$ cat src/rtl/add_mul_sgn_arb_if.sv
// add_mul_sgn_arb_if
//   Bundles the request and result channels of add_mul_sgn_arb.
//   Handshake: a transfer happens on a rising CLK edge where the valid bit
//   and its ready bit are both 1. Valid may be dropped without a transfer
//   (requesters are not required to hold it), and ready never waits on a
//   later cycle's valid.
//   Signals:
//     REQ_VLD[nReq]        request valid, one bit per requester
//     REQ_RDY[nReq]        request accepted this cycle, one-hot or zero
//     REQ_XS/REQ_XC        packed XS/XC operands, requester i at slice i
//     REQ_Y                packed Y operands, requester i at slice i
//     P_VLD / P_RDY        result valid / result consumer ready
//     P, P_ID              signed product and issuing requester index
//     BUSY                 any operation held in the pipeline
//     P_OVF                XS+XC overflow flag (ADD_MUL_SGN_ARB_OVF_EN only)
//   master: requester/consumer side.  slave: arbiter side.
interface add_mul_sgn_arb_if #(
  parameter int widthX = 8,
  parameter int widthY = 8,
  parameter int nReq   = 4
);
  localparam int widthP = widthX + widthY;
  localparam int widthI = (nReq > 2) ? $clog2(nReq) : 1;

  logic [nReq-1:0]        REQ_VLD;
  logic [nReq-1:0]        REQ_RDY;
  logic [nReq*widthX-1:0] REQ_XS;
  logic [nReq*widthX-1:0] REQ_XC;
  logic [nReq*widthY-1:0] REQ_Y;
  logic                   P_VLD;
  logic                   P_RDY;
  logic [widthP-1:0]      P;
  logic [widthI-1:0]      P_ID;
  logic                   BUSY;
`ifdef ADD_MUL_SGN_ARB_OVF_EN
  logic                   P_OVF;

  modport master (
    output REQ_VLD, REQ_XS, REQ_XC, REQ_Y, P_RDY,
    input  REQ_RDY, P_VLD, P, P_ID, BUSY, P_OVF
  );
  modport slave (
    input  REQ_VLD, REQ_XS, REQ_XC, REQ_Y, P_RDY,
    output REQ_RDY, P_VLD, P, P_ID, BUSY, P_OVF
  );
`else
  modport master (
    output REQ_VLD, REQ_XS, REQ_XC, REQ_Y, P_RDY,
    input  REQ_RDY, P_VLD, P, P_ID, BUSY
  );
  modport slave (
    input  REQ_VLD, REQ_XS, REQ_XC, REQ_Y, P_RDY,
    output REQ_RDY, P_VLD, P, P_ID, BUSY
  );
`endif
endinterface

$ cat src/rtl/add_mul_sgn_arb.sv
// add_mul_sgn_arb
//   Round-robin arbiter in front of a 2-stage pipeline around one shared
//   signed adder-multiplier, P = (XS+XC)*Y truncated to widthX+widthY bits.
//   Stage 1 holds the granted operands and requester index; stage 2 holds
//   the product and index. Both stages advance independently so the
//   pipeline runs at one operation per cycle and absorbs one extra
//   operation when the consumer stalls.
//   Ports:
//     CLK   clock, all state on the rising edge
//     RSTN  asynchronous active-low reset
//     bus   add_mul_sgn_arb_if.slave (request and result channels)
//   Option: define ADD_MUL_SGN_ARB_OVF_EN to add the registered P_OVF flag.
//   speed selects the datapath form: 0 adds first and uses one multiplier,
//   nonzero multiplies XS and XC in parallel and adds the partial products.
module add_mul_sgn_arb #(
  parameter int widthX = 8,
  parameter int widthY = 8,
  parameter int nReq   = 4,
  parameter int speed  = 0
) (
  input logic             CLK,
  input logic             RSTN,
  add_mul_sgn_arb_if.slave bus
);
  localparam int widthP = widthX + widthY;
  localparam int widthI = (nReq > 2) ? $clog2(nReq) : 1;

  // pipeline state
  logic              v1_q, v1_d;
  logic              v2_q, v2_d;
  logic [widthI-1:0] ptr_q, ptr_d;
  logic [widthX-1:0] xs1_q, xc1_q;
  logic [widthY-1:0] y1_q;
  logic [widthI-1:0] id1_q;
  logic [widthP-1:0] p_q;
  logic [widthI-1:0] pid_q;

  // arbitration / control
  logic              gnt_found;
  logic [widthI-1:0] gnt_idx;
  logic              adv1, adv2;
  logic              accept;
  logic              load2;
  logic [nReq-1:0]   gnt_onehot;
  logic [widthX-1:0] xs_g, xc_g;
  logic [widthY-1:0] y_g;
  logic [widthP-1:0] p_dp;

  assign adv2   = ~v2_q | bus.P_RDY;
  assign adv1   = ~v1_q | adv2;
  assign accept = gnt_found & adv1;
  assign load2  = v1_q & adv2;

  // First valid requester at or after ptr_q, wrapping modulo nReq.
  always_comb begin
    gnt_found = 1'b0;
    gnt_idx   = '0;
    for (int k = 0; k < nReq; k++) begin
      int idx;
      idx = int'(ptr_q) + k;
      if (idx >= nReq) idx = idx - nReq;
      if (!gnt_found && bus.REQ_VLD[idx]) begin
        gnt_found = 1'b1;
        gnt_idx   = widthI'(idx);
      end
    end
  end

  assign gnt_onehot = nReq'(1) << gnt_idx;
  assign xs_g = bus.REQ_XS[int'(gnt_idx)*widthX +: widthX];
  assign xc_g = bus.REQ_XC[int'(gnt_idx)*widthX +: widthX];
  assign y_g  = bus.REQ_Y[int'(gnt_idx)*widthY +: widthY];

  // Ready is forced low while reset is held so no transfer appears to
  // happen on an edge that the registers ignore.
  assign bus.REQ_RDY = (accept && RSTN) ? gnt_onehot : '0;

  always_comb begin
    v1_d  = adv1 ? gnt_found : v1_q;
    v2_d  = adv2 ? v1_q : v2_q;
    ptr_d = ptr_q;
    if (accept) begin
      ptr_d = (int'(gnt_idx) == nReq - 1) ? '0 : widthI'(int'(gnt_idx) + 1);
    end
  end

  // Shared datapath. All arithmetic is done modulo 2^widthP, so both forms
  // give the same truncated product.
  generate
    if (speed == 0) begin : g_dp_add_first
      logic signed [widthX:0]   sum;
      logic signed [widthP-1:0] sum_x, y_x;
      assign sum   = $signed({xs1_q[widthX-1], xs1_q}) + $signed({xc1_q[widthX-1], xc1_q});
      assign sum_x = widthP'(sum);
      assign y_x   = widthP'($signed(y1_q));
      assign p_dp  = sum_x * y_x;
    end else begin : g_dp_parallel
      logic signed [widthP-1:0] xs_x, xc_x, y_x;
      assign xs_x = widthP'($signed(xs1_q));
      assign xc_x = widthP'($signed(xc1_q));
      assign y_x  = widthP'($signed(y1_q));
      assign p_dp = (xs_x * y_x) + (xc_x * y_x);
    end
  endgenerate

`ifdef ADD_MUL_SGN_ARB_OVF_EN
  logic signed [widthX:0] ovf_sum;
  logic                   ovf_dp;
  logic                   ovf_q;
  // The widthX+1 sum fits in widthX bits only when its top two bits agree.
  assign ovf_sum = $signed({xs1_q[widthX-1], xs1_q}) + $signed({xc1_q[widthX-1], xc1_q});
  assign ovf_dp  = ovf_sum[widthX] ^ ovf_sum[widthX-1];
  assign bus.P_OVF = ovf_q;

  always_ff @(posedge CLK or negedge RSTN) begin
    if (!RSTN) begin
      ovf_q <= 1'b0;
    end else if (load2) begin
      ovf_q <= ovf_dp;
    end
  end
`endif

  always_ff @(posedge CLK or negedge RSTN) begin
    if (!RSTN) begin
      v1_q  <= 1'b0;
      v2_q  <= 1'b0;
      ptr_q <= '0;
      xs1_q <= '0;
      xc1_q <= '0;
      y1_q  <= '0;
      id1_q <= '0;
      p_q   <= '0;
      pid_q <= '0;
    end else begin
      v1_q  <= v1_d;
      v2_q  <= v2_d;
      ptr_q <= ptr_d;
      if (accept) begin
        xs1_q <= xs_g;
        xc1_q <= xc_g;
        y1_q  <= y_g;
        id1_q <= gnt_idx;
      end
      if (load2) begin
        p_q   <= p_dp;
        pid_q <= id1_q;
      end
    end
  end

  assign bus.P_VLD = v2_q;
  assign bus.P     = p_q;
  assign bus.P_ID  = pid_q;
  assign bus.BUSY  = v1_q | v2_q;
endmodule

$ cat src/flat_wrapper.sv
// flat-port wrapper written by rule: the top's interface ports become plain ports
module add_mul_sgn_arb_flat 
#(
  parameter int widthX = 8,
  parameter int widthY = 8,
  parameter int nReq   = 4,
  parameter int speed  = 0
)
  (CLK, RSTN, bus_REQ_VLD, bus_REQ_XS, bus_REQ_XC, bus_REQ_Y, bus_P_RDY, bus_REQ_RDY, bus_P_VLD, bus_P, bus_P_ID, bus_BUSY);
  add_mul_sgn_arb_if #(.widthX(widthX), .widthY(widthY), .nReq(nReq)) bus_i ();
  input logic CLK;
  input logic RSTN;
  input wire logic [$bits(bus_i.REQ_VLD)-1:0] bus_REQ_VLD;
  input wire logic [$bits(bus_i.REQ_XS)-1:0] bus_REQ_XS;
  input wire logic [$bits(bus_i.REQ_XC)-1:0] bus_REQ_XC;
  input wire logic [$bits(bus_i.REQ_Y)-1:0] bus_REQ_Y;
  input wire logic [$bits(bus_i.P_RDY)-1:0] bus_P_RDY;
  output wire logic [$bits(bus_i.REQ_RDY)-1:0] bus_REQ_RDY;
  output wire logic [$bits(bus_i.P_VLD)-1:0] bus_P_VLD;
  output wire logic [$bits(bus_i.P)-1:0] bus_P;
  output wire logic [$bits(bus_i.P_ID)-1:0] bus_P_ID;
  output wire logic [$bits(bus_i.BUSY)-1:0] bus_BUSY;
  assign bus_i.REQ_VLD = bus_REQ_VLD;
  assign bus_i.REQ_XS = bus_REQ_XS;
  assign bus_i.REQ_XC = bus_REQ_XC;
  assign bus_i.REQ_Y = bus_REQ_Y;
  assign bus_i.P_RDY = bus_P_RDY;
  assign bus_REQ_RDY = bus_i.REQ_RDY;
  assign bus_P_VLD = bus_i.P_VLD;
  assign bus_P = bus_i.P;
  assign bus_P_ID = bus_i.P_ID;
  assign bus_BUSY = bus_i.BUSY;
  add_mul_sgn_arb #(.widthX(widthX), .widthY(widthY), .nReq(nReq), .speed(speed)) u_core (.CLK(CLK), .RSTN(RSTN), .bus(bus_i));
endmodule
$ cat config.mk
export PLATFORM = asap7
export DESIGN_NAME = add_mul_sgn_arb_flat
export DESIGN_NICKNAME = d
export VERILOG_FILES = /design/src/rtl/add_mul_sgn_arb_if.sv /design/src/rtl/add_mul_sgn_arb.sv /design/src/flat_wrapper.sv
export SDC_FILE = /design/constraint.sdc
export NUM_CORES = 1
export LEC_CHECK = 0
export ABC_CLOCK_PERIOD_IN_PS = 2210
export BUFFER_PORTS_ARGS = -buffer_cell BUFx2_ASAP7_75t_R
export CAP_MARGIN = 30
export CORE_UTILIZATION = 56
export CORNER = WC
export CTS_BUF_LIST = BUFx4_ASAP7_75t_R
export DETAILED_ROUTE_END_ITERATION = 8
export HOLD_SLACK_MARGIN = 2.0
export PLACE_DENSITY = 0.79
export SLEW_MARGIN = 0
export SYNTH_ARGS = -nofsm -noshare
export SYNTH_HDL_FRONTEND = slang
export SYNTH_SLANG_ARGS = --single-unit
$ cat constraint.sdc
# times in ps, capacitances in fF
create_clock -name CLK -period 2210 [get_ports CLK]
set_input_delay 442 -clock CLK [delete_from_list [all_inputs] [get_ports CLK]]
set_output_delay 442 -clock CLK [all_outputs]
set_load 1 [all_outputs]
$ cat asap7_excerpts/config.mk
# From asap7/config.mk (excerpt)
# A value set with ?= is a default, which the design's own settings replace.
export DONT_USE_CELLS          = *x1p*_ASAP7* *xp*_ASAP7*
export DONT_USE_CELLS          += SDF* ICG*
export IO_PLACER_H             ?= M4
export IO_PLACER_V             ?= M5
export PLACE_DENSITY ?= 0.60
export MIN_ROUTING_LAYER       ?= M2
export MIN_CLK_ROUTING_LAYER   ?= M4
export MAX_ROUTING_LAYER       ?= M7
$ cat asap7_excerpts/tech.lef
# From asap7/lef/asap7_tech_1x_201209.lef (excerpt)
LAYER M2
  TYPE ROUTING ;
  DIRECTION HORIZONTAL ;
  WIDTH 0.018 ;
  PITCH 0.045 0.036 ;
END M2
LAYER M3
  TYPE ROUTING ;
  DIRECTION VERTICAL ;
  PITCH 0.036 ;
  WIDTH 0.018 ;
END M3
LAYER M4
  TYPE ROUTING ;
  DIRECTION HORIZONTAL ;
  PITCH 0.048 ;
  WIDTH 0.024 ;
END M4
LAYER M5
  TYPE ROUTING ;
  DIRECTION VERTICAL ;
  PITCH 0.048 ;
  WIDTH 0.024 ;
END M5
LAYER M6
  TYPE ROUTING ;
  DIRECTION HORIZONTAL ;
  PITCH 0.064 ;
  WIDTH 0.032 ;
END M6
LAYER M7
  TYPE ROUTING ;
  DIRECTION VERTICAL ;
  PITCH 0.064 ;
  WIDTH 0.032 ;
  TYPE ROUTING ;
  DIRECTION VERTICAL ;
END M7
# From asap7/lef/asap7sc7p5t_28_R_1x_220121a.lef (excerpt)
SITE asap7sc7p5t
  CLASS CORE ;
  SIZE 0.054 BY 0.270 ;
END asap7sc7p5t
$ cat asap7_excerpts/setRC.tcl
# From asap7/setRC.tcl (excerpt)
# kohm/um and fF/um, for estimates until the routed wires are extracted.
set_layer_rc -layer M2 -resistance 4.62311E-02 -capacitance 1.84542E-01
set_layer_rc -layer M3 -resistance 3.63251E-02 -capacitance 1.53955E-01
set_layer_rc -layer M4 -resistance 2.03083E-02 -capacitance 1.89434E-01
set_layer_rc -layer M5 -resistance 1.93005E-02 -capacitance 1.71593E-01
set_layer_rc -layer M6 -resistance 1.18619E-02 -capacitance 1.76146E-01
set_layer_rc -layer M7 -resistance 1.25311E-02 -capacitance 1.47030E-01
set_wire_rc -signal -resistance 3.23151E-02 -capacitance 1.73323E-01
set_wire_rc -clock -resistance 5.13971E-02 -capacitance 1.44549E-01
$ cat asap7_excerpts/cells.lib
/* Parts of the Liberty data used for synthesis and timing (excerpt, values as in the source). It
   holds, for a selection of cell families, the type with the most total area after synthesis (run
   1). It also covers part of the worst setup path after synthesis (run 1). Some of that path's arcs
   have their delay table, in full. Of an arc's conditions, only those that set its delay on the
   path are kept. All files have the units and conditions of the first. Other cells, attributes and
   tables are omitted. */
/* asap7/lib/NLDM/asap7sc7p5t_AO_RVT_SS_nldm_211120.lib.gz */
library (asap7sc7p5t_AO_RVT_SS_nldm_211120) {
  delay_model : table_lookup;
  capacitive_load_unit (1,ff);
  leakage_power_unit : "1pW";
  time_unit : "1ps";
  voltage_unit : "1V";
  nom_temperature : 100;
  nom_voltage : 0.63;
  operating_conditions (PVT_0P63V_100C) {
    process : 1;
    temperature : 100;
    voltage : 0.63;
  }
  cell (AO21x1_ASAP7_75t_R) {
    area : 0.08748;
    leakage_power () {
      value : 1595.57;
    }
    pin (Y) {
      direction : output;
      function : "(A1 * A2) + (B)";
      max_capacitance : 46.08;
    }
    pin (A1) {
      direction : input;
      capacitance : 0.514506;
    }
    pin (A2) {
      direction : input;
      capacitance : 0.528252;
    }
    pin (B) {
      direction : input;
      capacitance : 0.529141;
    }
  }
}
/* asap7/lib/NLDM/asap7sc7p5t_INVBUF_RVT_SS_nldm_220122.lib.gz */
library (asap7sc7p5t_INVBUF_RVT_SS_nldm_211120) {
  lu_table_template (delay_template_7x7_x1) {
    variable_1 : input_net_transition;
    variable_2 : total_output_net_capacitance;
  }
  cell (BUFx2_ASAP7_75t_R) {
    area : 0.0729;
    pin (Y) {
      direction : output;
      function : "A";
      max_capacitance : 92.16;
      timing () {
        related_pin : "A";
        timing_sense : positive_unate;
        timing_type : combinational;
        cell_rise (delay_template_7x7_x1) {
          index_1 ("5, 10, 20, 40, 80, 160, 320");
          index_2 ("1.44, 2.88, 5.76, 11.52, 23.04, 46.08, 92.16");
          values ( \
            "24.4071, 29.7048, 39.3654, 58.0474, 95.0163, 168.819, 316.285", \
            "26.3042, 31.6256, 41.1868, 59.9505, 96.839, 170.67, 318.201", \
            "29.897, 35.1704, 44.8399, 63.53, 100.531, 174.337, 321.807", \
            "36.702, 41.9959, 51.6744, 70.2806, 107.291, 181.112, 328.579", \
            "46.8935, 52.3365, 62.1418, 80.8792, 117.768, 191.583, 339.081", \
            "60.9308, 66.7068, 76.5867, 95.437, 132.318, 205.994, 353.48", \
            "79.8397, 86.3696, 96.8407, 115.442, 152.355, 226.391, 373.977" \
          );
        }
      }
    }
    pin (A) {
      direction : input;
      capacitance : 0.5065;
    }
  }
}
/* asap7/lib/NLDM/asap7sc7p5t_SEQ_RVT_SS_nldm_220123.lib */
library (asap7sc7p5t_SEQ_RVT_SS_nldm_220123) {
  cell (DFFASRHQNx1_ASAP7_75t_R) {
    area : 0.37908;
    leakage_power () {
      value : 4004.39;
    }
    pin (QN) {
      direction : output;
      function : "IQN";
      max_capacitance : 46.08;
    }
    pin (CLK) {
      direction : input;
      capacitance : 0.433982;
    }
    pin (D) {
      direction : input;
      capacitance : 0.527811;
    }
    pin (RESETN) {
      direction : input;
      capacitance : 0.704025;
    }
    pin (SETN) {
      direction : input;
      capacitance : 1.02641;
    }
    ff (IQN,IQNN) {
      clear : "!SETN";
      clocked_on : "CLK";
      next_state : "!D";
      preset : "!RESETN";
    }
  }
}
/* asap7/lib/NLDM/asap7sc7p5t_SIMPLE_RVT_SS_nldm_211120.lib.gz */
library (asap7sc7p5t_SIMPLE_RVT_SS_nldm_211120) {
  lu_table_template (delay_template_7x7_x1) {
    variable_1 : input_net_transition;
    variable_2 : total_output_net_capacitance;
  }
  cell (FAx1_ASAP7_75t_R) {
    area : 0.20412;
    leakage_power () {
      value : 2874.07;
    }
    pin (CON) {
      direction : output;
      function : "(!A * !B) + (!A * !CI) + (!B * !CI)";
      max_capacitance : 46.08;
      timing () {
        related_pin : "CI";
        timing_sense : negative_unate;
        timing_type : combinational;
        when : "(A * !B)";
        cell_fall (delay_template_7x7_x1) {
          index_1 ("5, 10, 20, 40, 80, 160, 320");
          index_2 ("0.72, 1.44, 2.88, 5.76, 11.52, 23.04, 46.08");
          values ( \
            "19.9923, 26.496, 39.2845, 64.6904, 115.389, 216.713, 419.268", \
            "21.6189, 28.1491, 41.0496, 66.4891, 117.19, 218.527, 421.116", \
            "24.8813, 31.3667, 44.2687, 69.6948, 120.448, 221.717, 424.262", \
            "31.6799, 38.2585, 50.8605, 76.6521, 127.26, 228.32, 430.818", \
            "41.8858, 50.4605, 65.0699, 90.5809, 140.909, 242.211, 444.273", \
            "55.2905, 67.4817, 86.9333, 118.223, 169.359, 269.178, 472.387", \
            "73.302, 89.2543, 116.497, 158.788, 222.967, 325.665, 527.558" \
          );
        }
      }
    }
    pin (SN) {
      direction : output;
      function : "(A * B * !CI) + (A * !B * CI) + (!A * B * CI) + (!A * !B * !CI)";
      max_capacitance : 46.08;
    }
    pin (A) {
      direction : input;
      capacitance : 1.68142;
    }
    pin (B) {
      direction : input;
      capacitance : 1.83977;
    }
    pin (CI) {
      direction : input;
      capacitance : 1.3961;
    }
  }
  cell (NOR2x1_ASAP7_75t_R) {
    area : 0.08748;
    leakage_power () {
      value : 1352.53;
    }
    pin (Y) {
      direction : output;
      function : "(!A * !B)";
      max_capacitance : 46.08;
    }
    pin (A) {
      direction : input;
      capacitance : 0.940205;
    }
    pin (B) {
      direction : input;
      capacitance : 0.955654;
    }
  }
  cell (XNOR2x2_ASAP7_75t_R) {
    area : 0.16038;
    leakage_power () {
      value : 3279.96;
    }
    pin (Y) {
      direction : output;
      function : "(A * B) + (!A * !B)";
      max_capacitance : 92.16;
    }
    pin (A) {
      direction : input;
      capacitance : 0.902191;
    }
    pin (B) {
      direction : input;
      capacitance : 0.858791;
    }
  }
}
# [Word level (Yosys, flattened, before mapping)]
# Index checks and enable logic that the tools add are counted.
[word_totals] reg_bits=48 inputBits=103 out_inout_bits=24 word_cells=72
[op_classes] addsub=9 n_mul=1 order_cmp=8 n_eq_ne=1 shifts=4 muxes=26 n_bitwise=7 n_reduce_logical=7
[ops] op="$lt A32 B4 Y1 const B" count=4
[ops] op="$mux W32" count=4
[ops] op="$ge A32 B4 Y1 const B" count=3
[ops] op="$shiftx A32 B6 Y8" count=3
[ops] op="$sub A32 B4 Y32 const B" count=3
[ops] op="$mul A9 B8 Y16" count=1
[ops] op="$mux W1" count=12
[ops] op="$mux W2" count=5
[ops] op="$add A8 B8 Y9" count=1
[ops] op="$bmux W1 S2" count=4
[ops] op="$add A2 B2 Y3 const B" count=2
[ops] op="$logic_and A1 B1 Y1" count=4
[ops] op="$mux W4" count=1
[ops] op="$shl A1 B2 Y4 const A" count=1
[ops] op="$sub A2 B3 Y4 const B" count=1
[ops] op="$add A2 B1 Y3 const B" count=1
[ops] op="$ge A2 B3 Y1 const B" count=1
[ops] op="$logic_not A1 Y1" count=3
[ops] op="$or A1 B1 Y1" count=3
[ops] op="$add A2 B1 Y2 const B" count=1
[ops] op="$and A1 B1 Y1" count=2
[ops] op="$eq A2 B1 Y1 const B" count=1
[ops] op="$not A1 Y1" count=2

# [Logic depth before layout (Yosys ltp)]
# Gate-level depths: netlist (run 1).
[depth] word_depth=18 depth_mapped=27

# [Least setup slack after synthesis (run 1)]
# OpenSTA, ideal clock, no wires.
[synth_timing] path_kind="register -> register" from="register u_core.xc1_q[2]" to="register u_core.p_q[14], in the netlist u_core.bus.P[14]" setup_ps=11.9 t_arrival_ps=1352.7 required_ps=2198.1 path_slack_ps=845.4 stages_incl_launch_ff=27 synth_period_minus_slack_ps=1364.6 path_cell_list="DFFASRHQNx1 -> OA211x2 -> OR3x1 -> MAJx2 -> MAJx2 -> MAJx2 -> MAJx2 -> INVx1 -> FAx1 -> BUFx2 -> NOR2x1 -> FAx1 -> INVx1 -> FAx1 -> INVx1 -> FAx1 -> INVx1 -> FAx1 -> MAJx2 -> MAJx2 -> OA21x2 -> MAJx2 -> MAJx2 -> MAJx2 -> OAI21x1 -> XNOR2x2 -> OA21x2"
[synth_between] elab_chain_cells=2
[synth_rtl] item="start: declaration" line="add_mul_sgn_arb.sv:32" text="logic [widthX-1:0] xs1_q, xc1_q;"
[synth_rtl] item="start signal: assignment" line="add_mul_sgn_arb.sv:141" text="xc1_q <= xc_g;"
[synth_rtl] item="$add A8 B8 Y9" line="add_mul_sgn_arb.sv:93" text="assign sum = $signed({xs1_q[widthX-1], xs1_q}) + $signed({xc1_q[widthX-1], xc1_q});"
[synth_rtl] item="$mul A9 B8 Y16" line="add_mul_sgn_arb.sv:96" text="assign p_dp = sum_x * y_x;"
[synth_rtl] item="end signal: assignment" line="add_mul_sgn_arb.sv:146" text="p_q <= p_dp;"
[synth_rtl] item="end: declaration" line="add_mul_sgn_arb.sv:35" text="logic [widthP-1:0] p_q;"
# Every way passes these cells.
# A chain may end at the register's enable or synchronous reset.

# [Worst setup path after layout (run 1)]
# Ends and elaborated chain as after synthesis.

# [Use of the excerpt's cells after synthesis (run 1)]
[synth_cell_usage] lib_cell="DFFASRHQNx1" count=48 area_um2=18.196
[synth_cell_usage] lib_cell="FAx1" count=51 area_um2=10.410
[synth_cell_usage] lib_cell="XNOR2x2" count=39 area_um2=6.255
[synth_cell_usage] lib_cell="NOR2x1" count=71 area_um2=6.211
[synth_cell_usage] lib_cell="AO21x1" count=69 area_um2=6.036
[synth_cell_usage] lib_cell="BUFx2" count=30 area_um2=2.187
[synth_cell_usage] lib_cell="types not in the excerpt (33)" count=359 area_um2=33.607
[synth_cell_usage] lib_cell="total" count=667 area_um2=82.902

# [Slew, load and delay along the worst setup path after synthesis (run 1)]
# OpenSTA, ideal clock, no wires.
[synth_path_start] path_kind="register -> register" launch_clock_arrival_ps=0.0
[synth_arcs] lib_cell="DFFASRHQNx1" arc="CLK to QN" edge_in_out="rise to fall" in_slew_ps=0.0 fanout=6 load_cap_fF=4.36 cell_delay_ps=112.6
[synth_arcs] lib_cell="OA211x2" arc="A2 to Y" edge_in_out="fall to fall" in_slew_ps=74.0 fanout=1 load_cap_fF=0.51 cell_delay_ps=64.8
[synth_arcs] lib_cell="OR3x1" arc="C to Y" edge_in_out="fall to fall" in_slew_ps=19.9 fanout=2 load_cap_fF=1.78 cell_delay_ps=53.9
[synth_arcs] lib_cell="MAJx2" arc="C to Y" edge_in_out="fall to fall" in_slew_ps=29.4 fanout=1 load_cap_fF=0.88 cell_delay_ps=46.0
[synth_arcs] lib_cell="MAJx2" arc="C to Y" edge_in_out="fall to fall" in_slew_ps=17.6 fanout=2 load_cap_fF=1.78 cell_delay_ps=46.2
[synth_arcs] lib_cell="MAJx2" arc="C to Y" edge_in_out="fall to fall" in_slew_ps=22.1 fanout=1 load_cap_fF=0.88 cell_delay_ps=44.0
[synth_arcs] lib_cell="MAJx2" arc="C to Y" edge_in_out="fall to fall" in_slew_ps=17.6 fanout=1 load_cap_fF=0.58 cell_delay_ps=41.6
[synth_arcs] lib_cell="INVx1" arc="A to Y" edge_in_out="fall to rise" in_slew_ps=15.6 fanout=1 load_cap_fF=1.39 cell_delay_ps=18.1
[synth_arcs] lib_cell="FAx1" arc="CI to CON" edge_in_out="rise to fall" in_slew_ps=24.6 fanout=2 load_cap_fF=1.08 cell_delay_ps=29.7
[synth_arcs] lib_cell="FAx1" arc="CON to SN" edge_in_out="fall to rise" in_slew_ps=48.0 fanout=1 load_cap_fF=0.51 cell_delay_ps=27.1
[synth_arcs] lib_cell="BUFx2" arc="A to Y" edge_in_out="rise to rise" in_slew_ps=55.2 fanout=9 load_cap_fF=6.82 cell_delay_ps=59.1
[synth_arcs] lib_cell="NOR2x1" arc="B to Y" edge_in_out="rise to fall" in_slew_ps=54.3 fanout=1 load_cap_fF=1.84 cell_delay_ps=31.7
[synth_arcs] lib_cell="[... 5 more ...]"
[synth_arcs] lib_cell="FAx1" arc="CI to SN" edge_in_out="rise to fall" in_slew_ps=31.3 fanout=1 load_cap_fF=0.58 cell_delay_ps=59.1
[synth_arcs] lib_cell="INVx1" arc="A to Y" edge_in_out="fall to rise" in_slew_ps=35.6 fanout=1 load_cap_fF=1.84 cell_delay_ps=28.1
[synth_arcs] lib_cell="FAx1" arc="B to SN" edge_in_out="rise to fall" in_slew_ps=35.2 fanout=3 load_cap_fF=2.43 cell_delay_ps=117.8
[synth_arcs] lib_cell="MAJx2" arc="B to Y" edge_in_out="fall to fall" in_slew_ps=84.0 fanout=2 load_cap_fF=1.78 cell_delay_ps=66.7
[synth_arcs] lib_cell="MAJx2" arc="C to Y" edge_in_out="fall to fall" in_slew_ps=22.8 fanout=1 load_cap_fF=0.54 cell_delay_ps=42.9
[synth_arcs] lib_cell="OA21x2" arc="A2 to Y" edge_in_out="fall to fall" in_slew_ps=17.0 fanout=2 load_cap_fF=1.78 cell_delay_ps=40.7
[synth_arcs] lib_cell="MAJx2" arc="C to Y" edge_in_out="fall to fall" in_slew_ps=19.6 fanout=1 load_cap_fF=0.88 cell_delay_ps=43.3
[synth_arcs] lib_cell="MAJx2" arc="C to Y" edge_in_out="fall to fall" in_slew_ps=19.5 fanout=2 load_cap_fF=1.78 cell_delay_ps=46.7
[synth_arcs] lib_cell="MAJx2" arc="C to Y" edge_in_out="fall to fall" in_slew_ps=22.4 fanout=1 load_cap_fF=0.87 cell_delay_ps=44.1
[synth_arcs] lib_cell="OAI21x1" arc="A2 to Y" edge_in_out="fall to rise" in_slew_ps=18.6 fanout=1 load_cap_fF=0.90 cell_delay_ps=19.7
[synth_arcs] lib_cell="XNOR2x2" arc="A to Y" edge_in_out="rise to fall" in_slew_ps=26.7 fanout=1 load_cap_fF=0.54 cell_delay_ps=54.6
[synth_arcs] lib_cell="OA21x2" arc="A2 to Y" edge_in_out="fall to fall" in_slew_ps=14.4 fanout=1 load_cap_fF=0.52 cell_delay_ps=35.4
[synth_capture] t_arrival_ps=1352.7 required_ps=2198.1 path_slack_ps=845.4

==> impl_metrics.py, run 1 <==
metrics = {
    "global_routing": {
        "globalRouteOverflowTotal": 0,
        "grt_pass1_wl_microns": 2570,
        "grt_pass1_vias": 5909,
        "grt_usage_pct": 9.75,
        "grt_max_degree": 35,
    },
    "routing": {
        "wl_m2_microns": 523,
        "drc": 0,
        "via_per_inst": 6.55,
        "dr_total_vias": 5946,
        "ant_nets": 0,
        "dr_wl_m3_microns": 753,
        "wl_m4_microns": 202,
        "drt-total-wl_microns": 1520,
        "drt_iter0_drc": 88,
        "wire_per_inst_microns": 1.67,
        "drt_pass1_iterations": 4,
    },
    "timing": {
        "period_share_pct": 68.5,
        "relSlewSlack_pct": 21.1,
        "hold_viol_final": 0,
        "setup_violations": 0,
        "drv_slew": 0,
        "tightestPinTransition_ps": 252,
        "fin_setup_tns_ps": 0,
        "hold_slack_ps": 80.9,
        "rsz0062_at_grt": "no",
        "period_minus_slack_ps": 1513,
        "fmax_mhz": 661,
        "finalClockSkew_ps": 6.64,
    },
    "floorplan": {
        "coreArea_sq_um": 144,
        "die_height_microns": 14.2,
        "rows": 44,
        "io_pins": 127,
        "die_area_sq_um": 201,
        "die_w_microns": 14.2,
        "start_util_pct": 57.7,
    },
    "cts": {
        "cts_setup_buffers": 0,
        "clk_pin_slew_worst_paths_ps": 43,
        "holdBufCountCts": 0,
        "cts.htree.levels": 2,
        "clockBufferDepth": 2,
        "cts_sinks": 48,
        "cts_buffers": 5,
        "clk_latency_ps": 87,
        "cts.repair.resized": 0,
        "cts-root-buf": "BUFx4",
        "tritoncts": "built",
    },
    "place": {
        "portBuffers": 126,
        "dp.cells": 900,
        "gp_congestion": 0.600,
        "postPlaceCellArea_sq_um": 94.4,
        "hpwl_microns": 1310,
    },
    "final_layout": {
        "multi_input_area_sq_um": 57.0,
        "drive_gt1_share_pct": 43.4,
        "nets": 973,
        "finish.instance_area_sq_um": 95.1,
        "n_fill_cell": 765,
        "seqCellArea_sq_um": 18.2,
        "area_delta_synth_final_pct": 14.7,
        "final_cells": 908,
        "antennaDiodeCount": 0,
    },
    "synthesis": {
        "postSynthCellCount": 667,
        "ys_seq_area_share_pct": 21.9,
        "syn_area_sq_um": 82.9,
        "dominantRegCellSynth": "DFFASRHQNx1",
        "avgSynthCellArea_sq_um": 0.124,
        "synth_warnings": 1,
        "synthArstFlopShare_pct": 100,
        "synth_seq_cells": 48,
        "netlist-cell-type-count": 39,
    },
    "run_status": {
        "status": "finished clean",
    },
    "run": {
        "maxCapViolCount": 0,
    },
    "critical_path": {
        "crit_fanout": 11,
        "cp.required_ps": 2293,
        "worstPathArrival_ps": 1596,
        "critPathLaunchType": "flip-flop",
        "crit_path_end_kind": "flip-flop",
        "critPathKind": "reg2reg",
    },
    "worst_hold_path": {
        "min_path_type": "reg2reg",
    },
}
-- cell families (layout without fill, tap and decap cells) --
| kind of cell | after synthesis | count (layout) | synth area share, % |
|---|---|---|---|
| fa+ha+maj | 75 | 75 | 16.4 |
| other cells | 1 | 48 | 0.0528 |
| compound gates | 146 | 146 | 20.2 |
| flops | 48 | 48 | 21.9 |
| simple gates | 197 | 197 | 21.1 |
| buf+inv | 143 | 249 | 9.22 |
| xor+xnor | 57 | 57 | 11.1 |
-- stage by stage --
step,utilization (%),setup WS [ps]
5_1_grt,66.2,644
3_3_place_gp,65.7,731
3_5_place_dp,65.7,702
6_report,66.2,697
4_1_cts,66.2,698
2_1_floorplan,-,845
-- cells in the final DEF, fill, tap and decap left out, types with 2 or more instances in the layout --
cell	instances
OR2x4	2
BUFx2	135
AOI211x1	3
BUFx4	5
OA222x2	2
AOI21x1	4
OA211x2	6
OR2x2	23
TIEHIx1	48
XNOR2x1	2
FAx1	51
AO22x1	5
MAJx2	24
OR4x1	5
INVx1	106
XOR2x2	16
AO222x2	24
NAND2x1	20
OA21x2	19
AND3x1	9
AO21x1	69
XNOR2x2	39
OAI21x1	9
NOR2x1	71
AND2x2	53
OR3x1	9
DFFASRHQNx1	48
-- layout make-up --
cell class,instances,share of cell area [%]
clock buffer,5,0.537
clock inverter,3,0.245
inverter,106,4.88
multi-input combinational,475,60.0
sequential,48,19.1
tap,88,2.70
tie,48,2.21
timing repair buffer,135,10.3
-- critical path, cell delays in order (launching register included) --
cell         delay, ps
DFFASRHQNx1        132
OA211x2             68
OR3x1               55
MAJx2               47
MAJx2               47
MAJx2               45
MAJx2               42
INVx1               19
FAx1               129
BUFx2               66
NOR2x1              37
FAx1                74
INVx1               30
FAx1                62
INVx1               27
FAx1                62
INVx1               30
FAx1               125
MAJx2               77
MAJx2               44
OA21x2              42
MAJx2               44
MAJx2               48
MAJx2               45
OAI21x1             20
XNOR2x2             55
OA21x2              36
-- Yosys cell counts (all sizes together), types with 6 or more instances --
master / count / share of area (%)
AO21: 70 / 7.4
FA: 51 / 13
NAND2: 20 / 2.1
OR3: 10 / 1.1
XOR2: 16 / 3.1
BUF: 37 / 3.6
XNOR2: 41 / 8.0
AND3: 9 / 0.95
OA211: 6 / 0.84
AND2: 53 / 5.6
MAJ: 24 / 3.8
OR2: 25 / 2.7
INV: 106 / 5.6
AO222: 24 / 5.1
DFFASRHQN: 48 / 22
NOR2: 71 / 7.5
OAI21: 9 / 1.3
OA21: 19 / 2.3
-- sequential cells by signal (all words and copies together), names as in the netlist --
signal            count
u_core.bus.P_ID       2
u_core.bus.P_VLD      1
u_core.v1_q           1
u_core.xs1_q          8
u_core.y1_q           8
u_core.bus.P         16
u_core.ptr_q          2
u_core.xc1_q          8
u_core.id1_q          2
-- final timing paths --
check	startpoint	end	slack [ps]	depth (start not counted)
worst min-delay path	u_core.bus.P[0]	u_core.bus.P[0]	81	1
worst max register to register	u_core.xc1_q[2]	u_core.bus.P[14]	697	26
min in group asynchronous	RSTN	u_core.bus.P[3]	376	1
worst max-delay path	u_core.xc1_q[2]	u_core.bus.P[14]	697	26
worst min register to register	u_core.bus.P[0]	u_core.bus.P[0]	81	1
max in group asynchronous	RSTN	u_core.xc1_q[3]	1655	2
-- per-layer routing --
layer | up-vias | share of wire [%] | global-route usage, %
M6 | 0 | 0 | 0
M7 | - | 0 | 0
M1 | 2311 | - | -
M2 | 3271 | 34 | 20.1
M5 | 0 | 2.6 | 2.06
M3 | 325 | 50 | 20.0
M4 | 39 | 13 | 5.38
Power of run 1 is left out: the tool's default activity adds up to more than one toggle a clock period on the data nets, which glitch-free logic cannot reach.
==> run 2, diff against run 1 <==
--- a/config.mk
+++ b/config.mk
@@ -5,7 +5,8 @@
 export SDC_FILE = /design/constraint.sdc
 export NUM_CORES = 1
 export LEC_CHECK = 0
-export ABC_CLOCK_PERIOD_IN_PS = 2210
+export ABC_AREA = 1
+export ABC_CLOCK_PERIOD_IN_PS = 1500
 export BUFFER_PORTS_ARGS = -buffer_cell BUFx2_ASAP7_75t_R
 export CAP_MARGIN = 30
 export CORE_UTILIZATION = 56
==> constraint.sdc (replaced) <==
# times in ps, capacitances in fF
create_clock -name CLK -period 1500 [get_ports CLK]
set_input_delay 300 -clock CLK [delete_from_list [all_inputs] [get_ports CLK]]
set_output_delay 300 -clock CLK [all_outputs]
set_load 1 [all_outputs]
==> impl_metrics.py, run 2 <==
metrics = {
    "floorplan": {
        "rows": 45,
        "die_w_microns": 14.3,
        "io_pins": 127,
        "die_area_sq_um": 204,
        "start_util_pct": 56.8,
        "coreArea_sq_um": 149,
        "die_height_microns": 14.3,
    },
    "synthesis": {
        "synth_area_leaders": "DFFASRHQNx1, FAx1, AO22x1, NOR2x1, XOR2x2",
        "postSynthCellCount": 716,
        "synth_warnings": 1,
        "synth_comb_area_leader": "compound AO/OA/AOI/OAI gates",
        "yosysMostFrequentCell": "INVx1",
        "synth_fa_ha_area_share_pct": 12.5,
        "yosys.area_share.simple_pct": 22.7,
        "synth_compound_area_share_pct": 25.0,
        "netlist-cell-type-count": 36,
        "syn_area_sq_um": 84.7,
        "dominantRegCellSynth": "DFFASRHQNx1",
        "ys_seq_area_share_pct": 21.5,
        "avgSynthCellArea_sq_um": 0.118,
        "post-synth-top-area-cell": "DFFASRHQNx1",
        "synth_seq_cells": 48,
        "synth_top_area_share_pct": 21.5,
        "synthArstFlopShare_pct": 100,
        "synth_xor_area_share_pct": 8.56,
        "synthTopCellsByCount": "INVx1, NOR2x1, AO21x1, NAND2x1, AO22x1",
    },
    "critical_path": {
        "critPathLaunchType": "flip-flop",
        "crit_path_end_kind": "flip-flop",
        "worstPathArrival_ps": 1421,
        "cp.required_ps": 1559,
        "critPathKind": "reg2reg",
        "crit_fanout": 4,
    },
    "routing": {
        "drt_iter0_drc": 127,
        "via_per_inst": 6.32,
        "wire_per_inst_microns": 1.64,
        "ant_nets": 0,
        "drt-total-wl_microns": 1590,
        "drt_pass1_iterations": 4,
        "drc": 0,
        "dr_total_vias": 6108,
    },
    "timing": {
        "period_minus_slack_ps": 1361,
        "drv_slew": 0,
        "fin_setup_tns_ps": 0,
        "tightestPinTransition_ps": 252,
        "period_share_pct": 90.7,
        "rsz0062_at_grt": "no",
        "hold_viol_final": 0,
        "fmax_mhz": 735,
        "setup_violations": 0,
        "finalClockSkew_ps": 6.74,
        "relSlewSlack_pct": 21.2,
    },
    "final_layout": {
        "final_cell_mix": "INVx1, BUFx2, NOR2x1, NAND2x1, AO21x1",
        "antennaDiodeCount": 0,
        "largest_reg_flops": 16,
        "drive_gt1_share_pct": 30.8,
        "area_delta_synth_final_pct": 15.7,
        "finish.instance_area_sq_um": 97.9,
        "mostFrequentLayoutCell": "INVx1",
        "nets": 1029,
    },
    "cts": {
        "cts_sinks": 48,
        "clk_pin_slew_worst_paths_ps": 45,
        "tritoncts": "built",
        "clockBufferDepth": 2,
        "cts-root-buf": "BUFx4",
        "cts_setup_buffers": 0,
        "cts_buffers": 5,
        "cts.htree.levels": 2,
        "cts.repair.resized": 0,
        "clk_latency_ps": 87,
        "holdBufCountCts": 0,
    },
    "global_routing": {
        "grt_pass1_vias": 6247,
        "grt_pass1_wl_microns": 2750,
        "grt_usage_pct": 9.79,
        "globalRouteOverflowTotal": 0,
        "grt_max_degree": 49,
    },
    "worst_hold_path": {
        "min_path_type": "reg2reg",
    },
    "run_status": {
        "status": "finished clean",
    },
    "place": {
        "portBuffers": 126,
        "postPlaceCellArea_sq_um": 96.9,
        "hpwl_microns": 1380,
        "gp_congestion": 0.612,
    },
    "run": {
        "maxCapViolCount": 0,
    },
}
==> run 2: cell types whose count changed after synthesis, sizes merged, moves of 24 or more <==
cell	before	now
AO22	5	52
AO222	24	0
INV	106	143
NAND2	20	59
OR2	25	1
XNOR2	41	5
XOR2	16	40
==> run 2: layer usage <==
metal / part of all wire (%) / wire length, microns / track usage (%)
M5: 1.4 / 22 / 1.49
M3: 52 / 818 / 20.8
M7: 0 / 0 / 0
M6: 0 / 0 / 0
M2: 34 / 542 / 20.3
M4: 13 / 203 / 4.89
==> run 2: layout make-up <==
class	count	area, sq um
Tap cell	90	2.62
Multi-Input combinational cell	499	58.1
Clock buffer	5	0.510
Clock inverter	3	0.467
Fill cell	816	51.0
Inverter	143	6.36
Tie cell	48	2.10
Sequential cell	48	18.2
Timing Repair Buffer	130	9.52
==> run 2: path summary, 6_finish.rpt <==
| check | cells after the start | from | slack (ps) | end |
|---|---|---|---|---|
| worst max register to register | 26 | u_core.xc1_q[2] | 139 | u_core.bus.P[14] |
| worst max-delay path | 26 | u_core.xc1_q[2] | 139 | u_core.bus.P[14] |
| min in group asynchronous | 2 | RSTN | 276 | u_core.bus.P[15] |
| worst min-delay path | 1 | u_core.bus.P[10] | 83 | u_core.bus.P[10] |
| worst min register to register | 1 | u_core.bus.P[10] | 83 | u_core.bus.P[10] |
| max in group asynchronous | 2 | RSTN | 1175 | u_core.bus.P_ID[0] |
==> run 2: cell families after synthesis <==
logic type      count (synthesis)
simple gates                  211
other cells                     1
fa+ha+maj                      52
buf+inv                       168
compound gates                191
flops                          48
xor+xnor                       45
==> run 2: critical path: stages (launching register included) <==
cell	delay [ps]
DFFASRHQNx1	118
INVx1	33
NAND2x1	35
INVx1	31
AOI21x1	29
OA211x2	55
AOI21x1	27
NAND2x1	20
AOI22x1	28
FAx1	153
INVx1	58
NAND2x1	32
FAx1	91
FAx1	76
INVx1	33
FAx1	58
INVx1	30
FAx1	96
AND2x2	49
INVx1	26
AND3x1	42
AO21x1	39
AO221x1	48
AO21x1	30
AO21x1	32
XNOR2x1	33
AO21x1	28
==> run 2: through the flow <==
| stage | instances | setup slack (ps) | hold slack, ps | utilization, % |
|---|---|---|---|---|
| floorplan | 763 | 236 | 79.0 | - |
| global placement | 958 | 180 | 82.7 | 65.1 |
| detailed placement | 958 | 149 | 83.6 | 65.1 |
| CTS | 966 | 142 | 82.9 | 65.7 |
| global route | 966 | 72.9 | 86.4 | 65.7 |
| finish | 966 | 139 | 83.2 | 65.7 |
Power of run 2 is left out for the same reason.
==> run 3, diff against run 2 <==
--- a/config.mk
+++ b/config.mk
@@ -9,12 +9,14 @@
 export ABC_CLOCK_PERIOD_IN_PS = 1500
 export BUFFER_PORTS_ARGS = -buffer_cell BUFx2_ASAP7_75t_R
 export CAP_MARGIN = 30
-export CORE_UTILIZATION = 56
+export CELL_PAD_IN_SITES_DETAIL_PLACEMENT = 0
+export CELL_PAD_IN_SITES_GLOBAL_PLACEMENT = 2
+export CORE_UTILIZATION = 36
 export CORNER = WC
 export CTS_BUF_LIST = BUFx4_ASAP7_75t_R
 export DETAILED_ROUTE_END_ITERATION = 8
 export HOLD_SLACK_MARGIN = 2.0
-export PLACE_DENSITY = 0.79
+export PLACE_DENSITY = 0.8
 export SLEW_MARGIN = 0
 export SYNTH_ARGS = -nofsm -noshare
 export SYNTH_HDL_FRONTEND = slang
==> impl_metrics.py, run 3 (synthesis gave the netlist of run 2 again) <==
metrics = {
    "run_status": {
        "status": "finished clean",
    },
    "floorplan": {
        "coreArea_sq_um": 231,
        "die_height_microns": 17.3,
        "die_w_microns": 17.3,
        "rows": 56,
        "io_pins": 127,
        "start_util_pct": 36.6,
        "die_area_sq_um": 301,
    },
    "cts": {
        "cts_setup_buffers": 0,
        "cts.repair.resized": 0,
        "tritoncts": "built",
        "cts_buffers": 5,
        "clk_latency_ps": 88,
        "clockBufferDepth": 2,
        "holdBufCountCts": 0,
        "cts-root-buf": "BUFx4",
        "cts.htree.levels": 2,
        "cts_sinks": 48,
        "clk_pin_slew_worst_paths_ps": 45,
    },
    "routing": {
        "drt_pass1_iterations": 4,
        "drc": 0,
        "drt_iter0_drc": 96,
        "via_per_inst": 6.13,
        "ant_nets": 0,
        "wire_per_inst_microns": 1.76,
        "drt-total-wl_microns": 1740,
        "dr_total_vias": 6061,
    },
    "timing": {
        "relSlewSlack_pct": 18.5,
        "hold_viol_final": 0,
        "period_share_pct": 89.8,
        "setup_violations": 0,
        "period_minus_slack_ps": 1347,
        "rsz0062_at_grt": "no",
        "drv_slew": 0,
        "fmax_mhz": 742,
        "finalClockSkew_ps": 5.94,
        "fin_setup_tns_ps": 0,
        "tightestPinTransition_ps": 261,
    },
    "place": {
        "hpwl_microns": 1510,
        "portBuffers": 126,
        "gp_congestion": 0.547,
    },
    "critical_path": {
        "critPathKind": "reg2reg",
        "worstPathArrival_ps": 1410,
        "crit_path_end_kind": "flip-flop",
        "cp.required_ps": 1563,
        "crit_fanout": 7,
        "critPathLaunchType": "flip-flop",
    },
    "final_layout": {
        "area_delta_synth_final_pct": 16.4,
        "utilization_pct": 42.7,
        "final_cell_mix": "INVx1, BUFx2, NOR2x1, NAND2x1, AO21x1",
        "n_fill_cell": 1256,
        "mostFrequentLayoutCell": "INVx1",
        "largest_reg_flops": 16,
        "antennaDiodeCount": 0,
        "drive_gt1_share_pct": 30.8,
        "nets": 1029,
    },
    "global_routing": {
        "grt_pass1_wl_microns": 2910,
        "grt_pass1_vias": 6116,
        "globalRouteOverflowTotal": 0,
        "grt_usage_pct": 7.25,
        "grt_max_degree": 48,
    },
    "run": {
        "maxCapViolCount": 0,
    },
    "worst_hold_path": {
        "min_path_type": "reg2reg",
    },
}
==> run 3: cell counts in the layout (fill, tap and decap cells not counted) <==
No cell type changed its count.
==> run 3: layer usage <==
metal	wire [microns]	GRT usage [%]
M7	0	0
M6	0	0
M5	17	0.940
M4	181	3.63
M3	846	14.9
M2	690	15.9
==> run 3: worst paths after layout <==
path / start / to / slack, ps / cells after the start
worst min-delay path: u_core.bus.P[3] / u_core.bus.P[3] / 82 / 1
max in group asynchronous: RSTN / u_core.bus.P[12] / 1167 / 2
worst min register to register: u_core.bus.P[3] / u_core.bus.P[3] / 82 / 1
min in group asynchronous: RSTN / u_core.bus.P[15] / 200 / 1
worst max register to register: u_core.xs1_q[2] / u_core.bus.P[14] / 153 / 27
worst max-delay path: u_core.xs1_q[2] / u_core.bus.P[14] / 153 / 27
==> run 3: layout make-up <==
type / count / area (sq um) / share of cell area, %
tie: 48 / 2.10 / 2.13
timing repair buffer: 130 / 9.52 / 9.66
multi-input combinational: 499 / 58.1 / 59.0
tap: 112 / 3.27 / 3.31
sequential: 48 / 18.2 / 18.5
clock inverter: 3 / 0.467 / 0.473
inverter: 143 / 6.36 / 6.45
clock buffer: 5 / 0.510 / 0.518
==> run 3: worst max-delay path: stages, from the launching register on <==
cell	delay (ps)
DFFASRHQNx1	109
INVx1	30
NAND2x1	44
INVx1	31
AOI21x1	35
OA211x2	50
AOI21x1	19
NAND2x1	24
AOI22x1	21
FAx1	124
BUFx2	58
INVx1	33
NAND2x1	25
FAx1	90
FAx1	78
INVx1	34
FAx1	65
INVx1	30
FAx1	91
AND2x2	49
INVx1	27
AND3x1	42
AO21x1	39
AO221x1	47
AO21x1	30
AO21x1	32
XNOR2x1	33
AO21x1	27
==> run 3: metrics by stage <==
| stage | std cells | hold WS, ps | instance area [sq um] | setup slack, ps |
|---|---|---|---|---|
| after detailed placement | 980 | 84.0 | 97.6 | 151 |
| after global placement | 980 | 82.7 | 97.6 | 171 |
| after global routing | 988 | 87.4 | 98.6 | 85.4 |
| after floorplan | 763 | 79.0 | 86.7 | 236 |
| after CTS | 988 | 83.5 | 98.6 | 145 |
| final | 988 | 81.7 | 98.6 | 153 |
Power of run 3 is left out for the same reason.
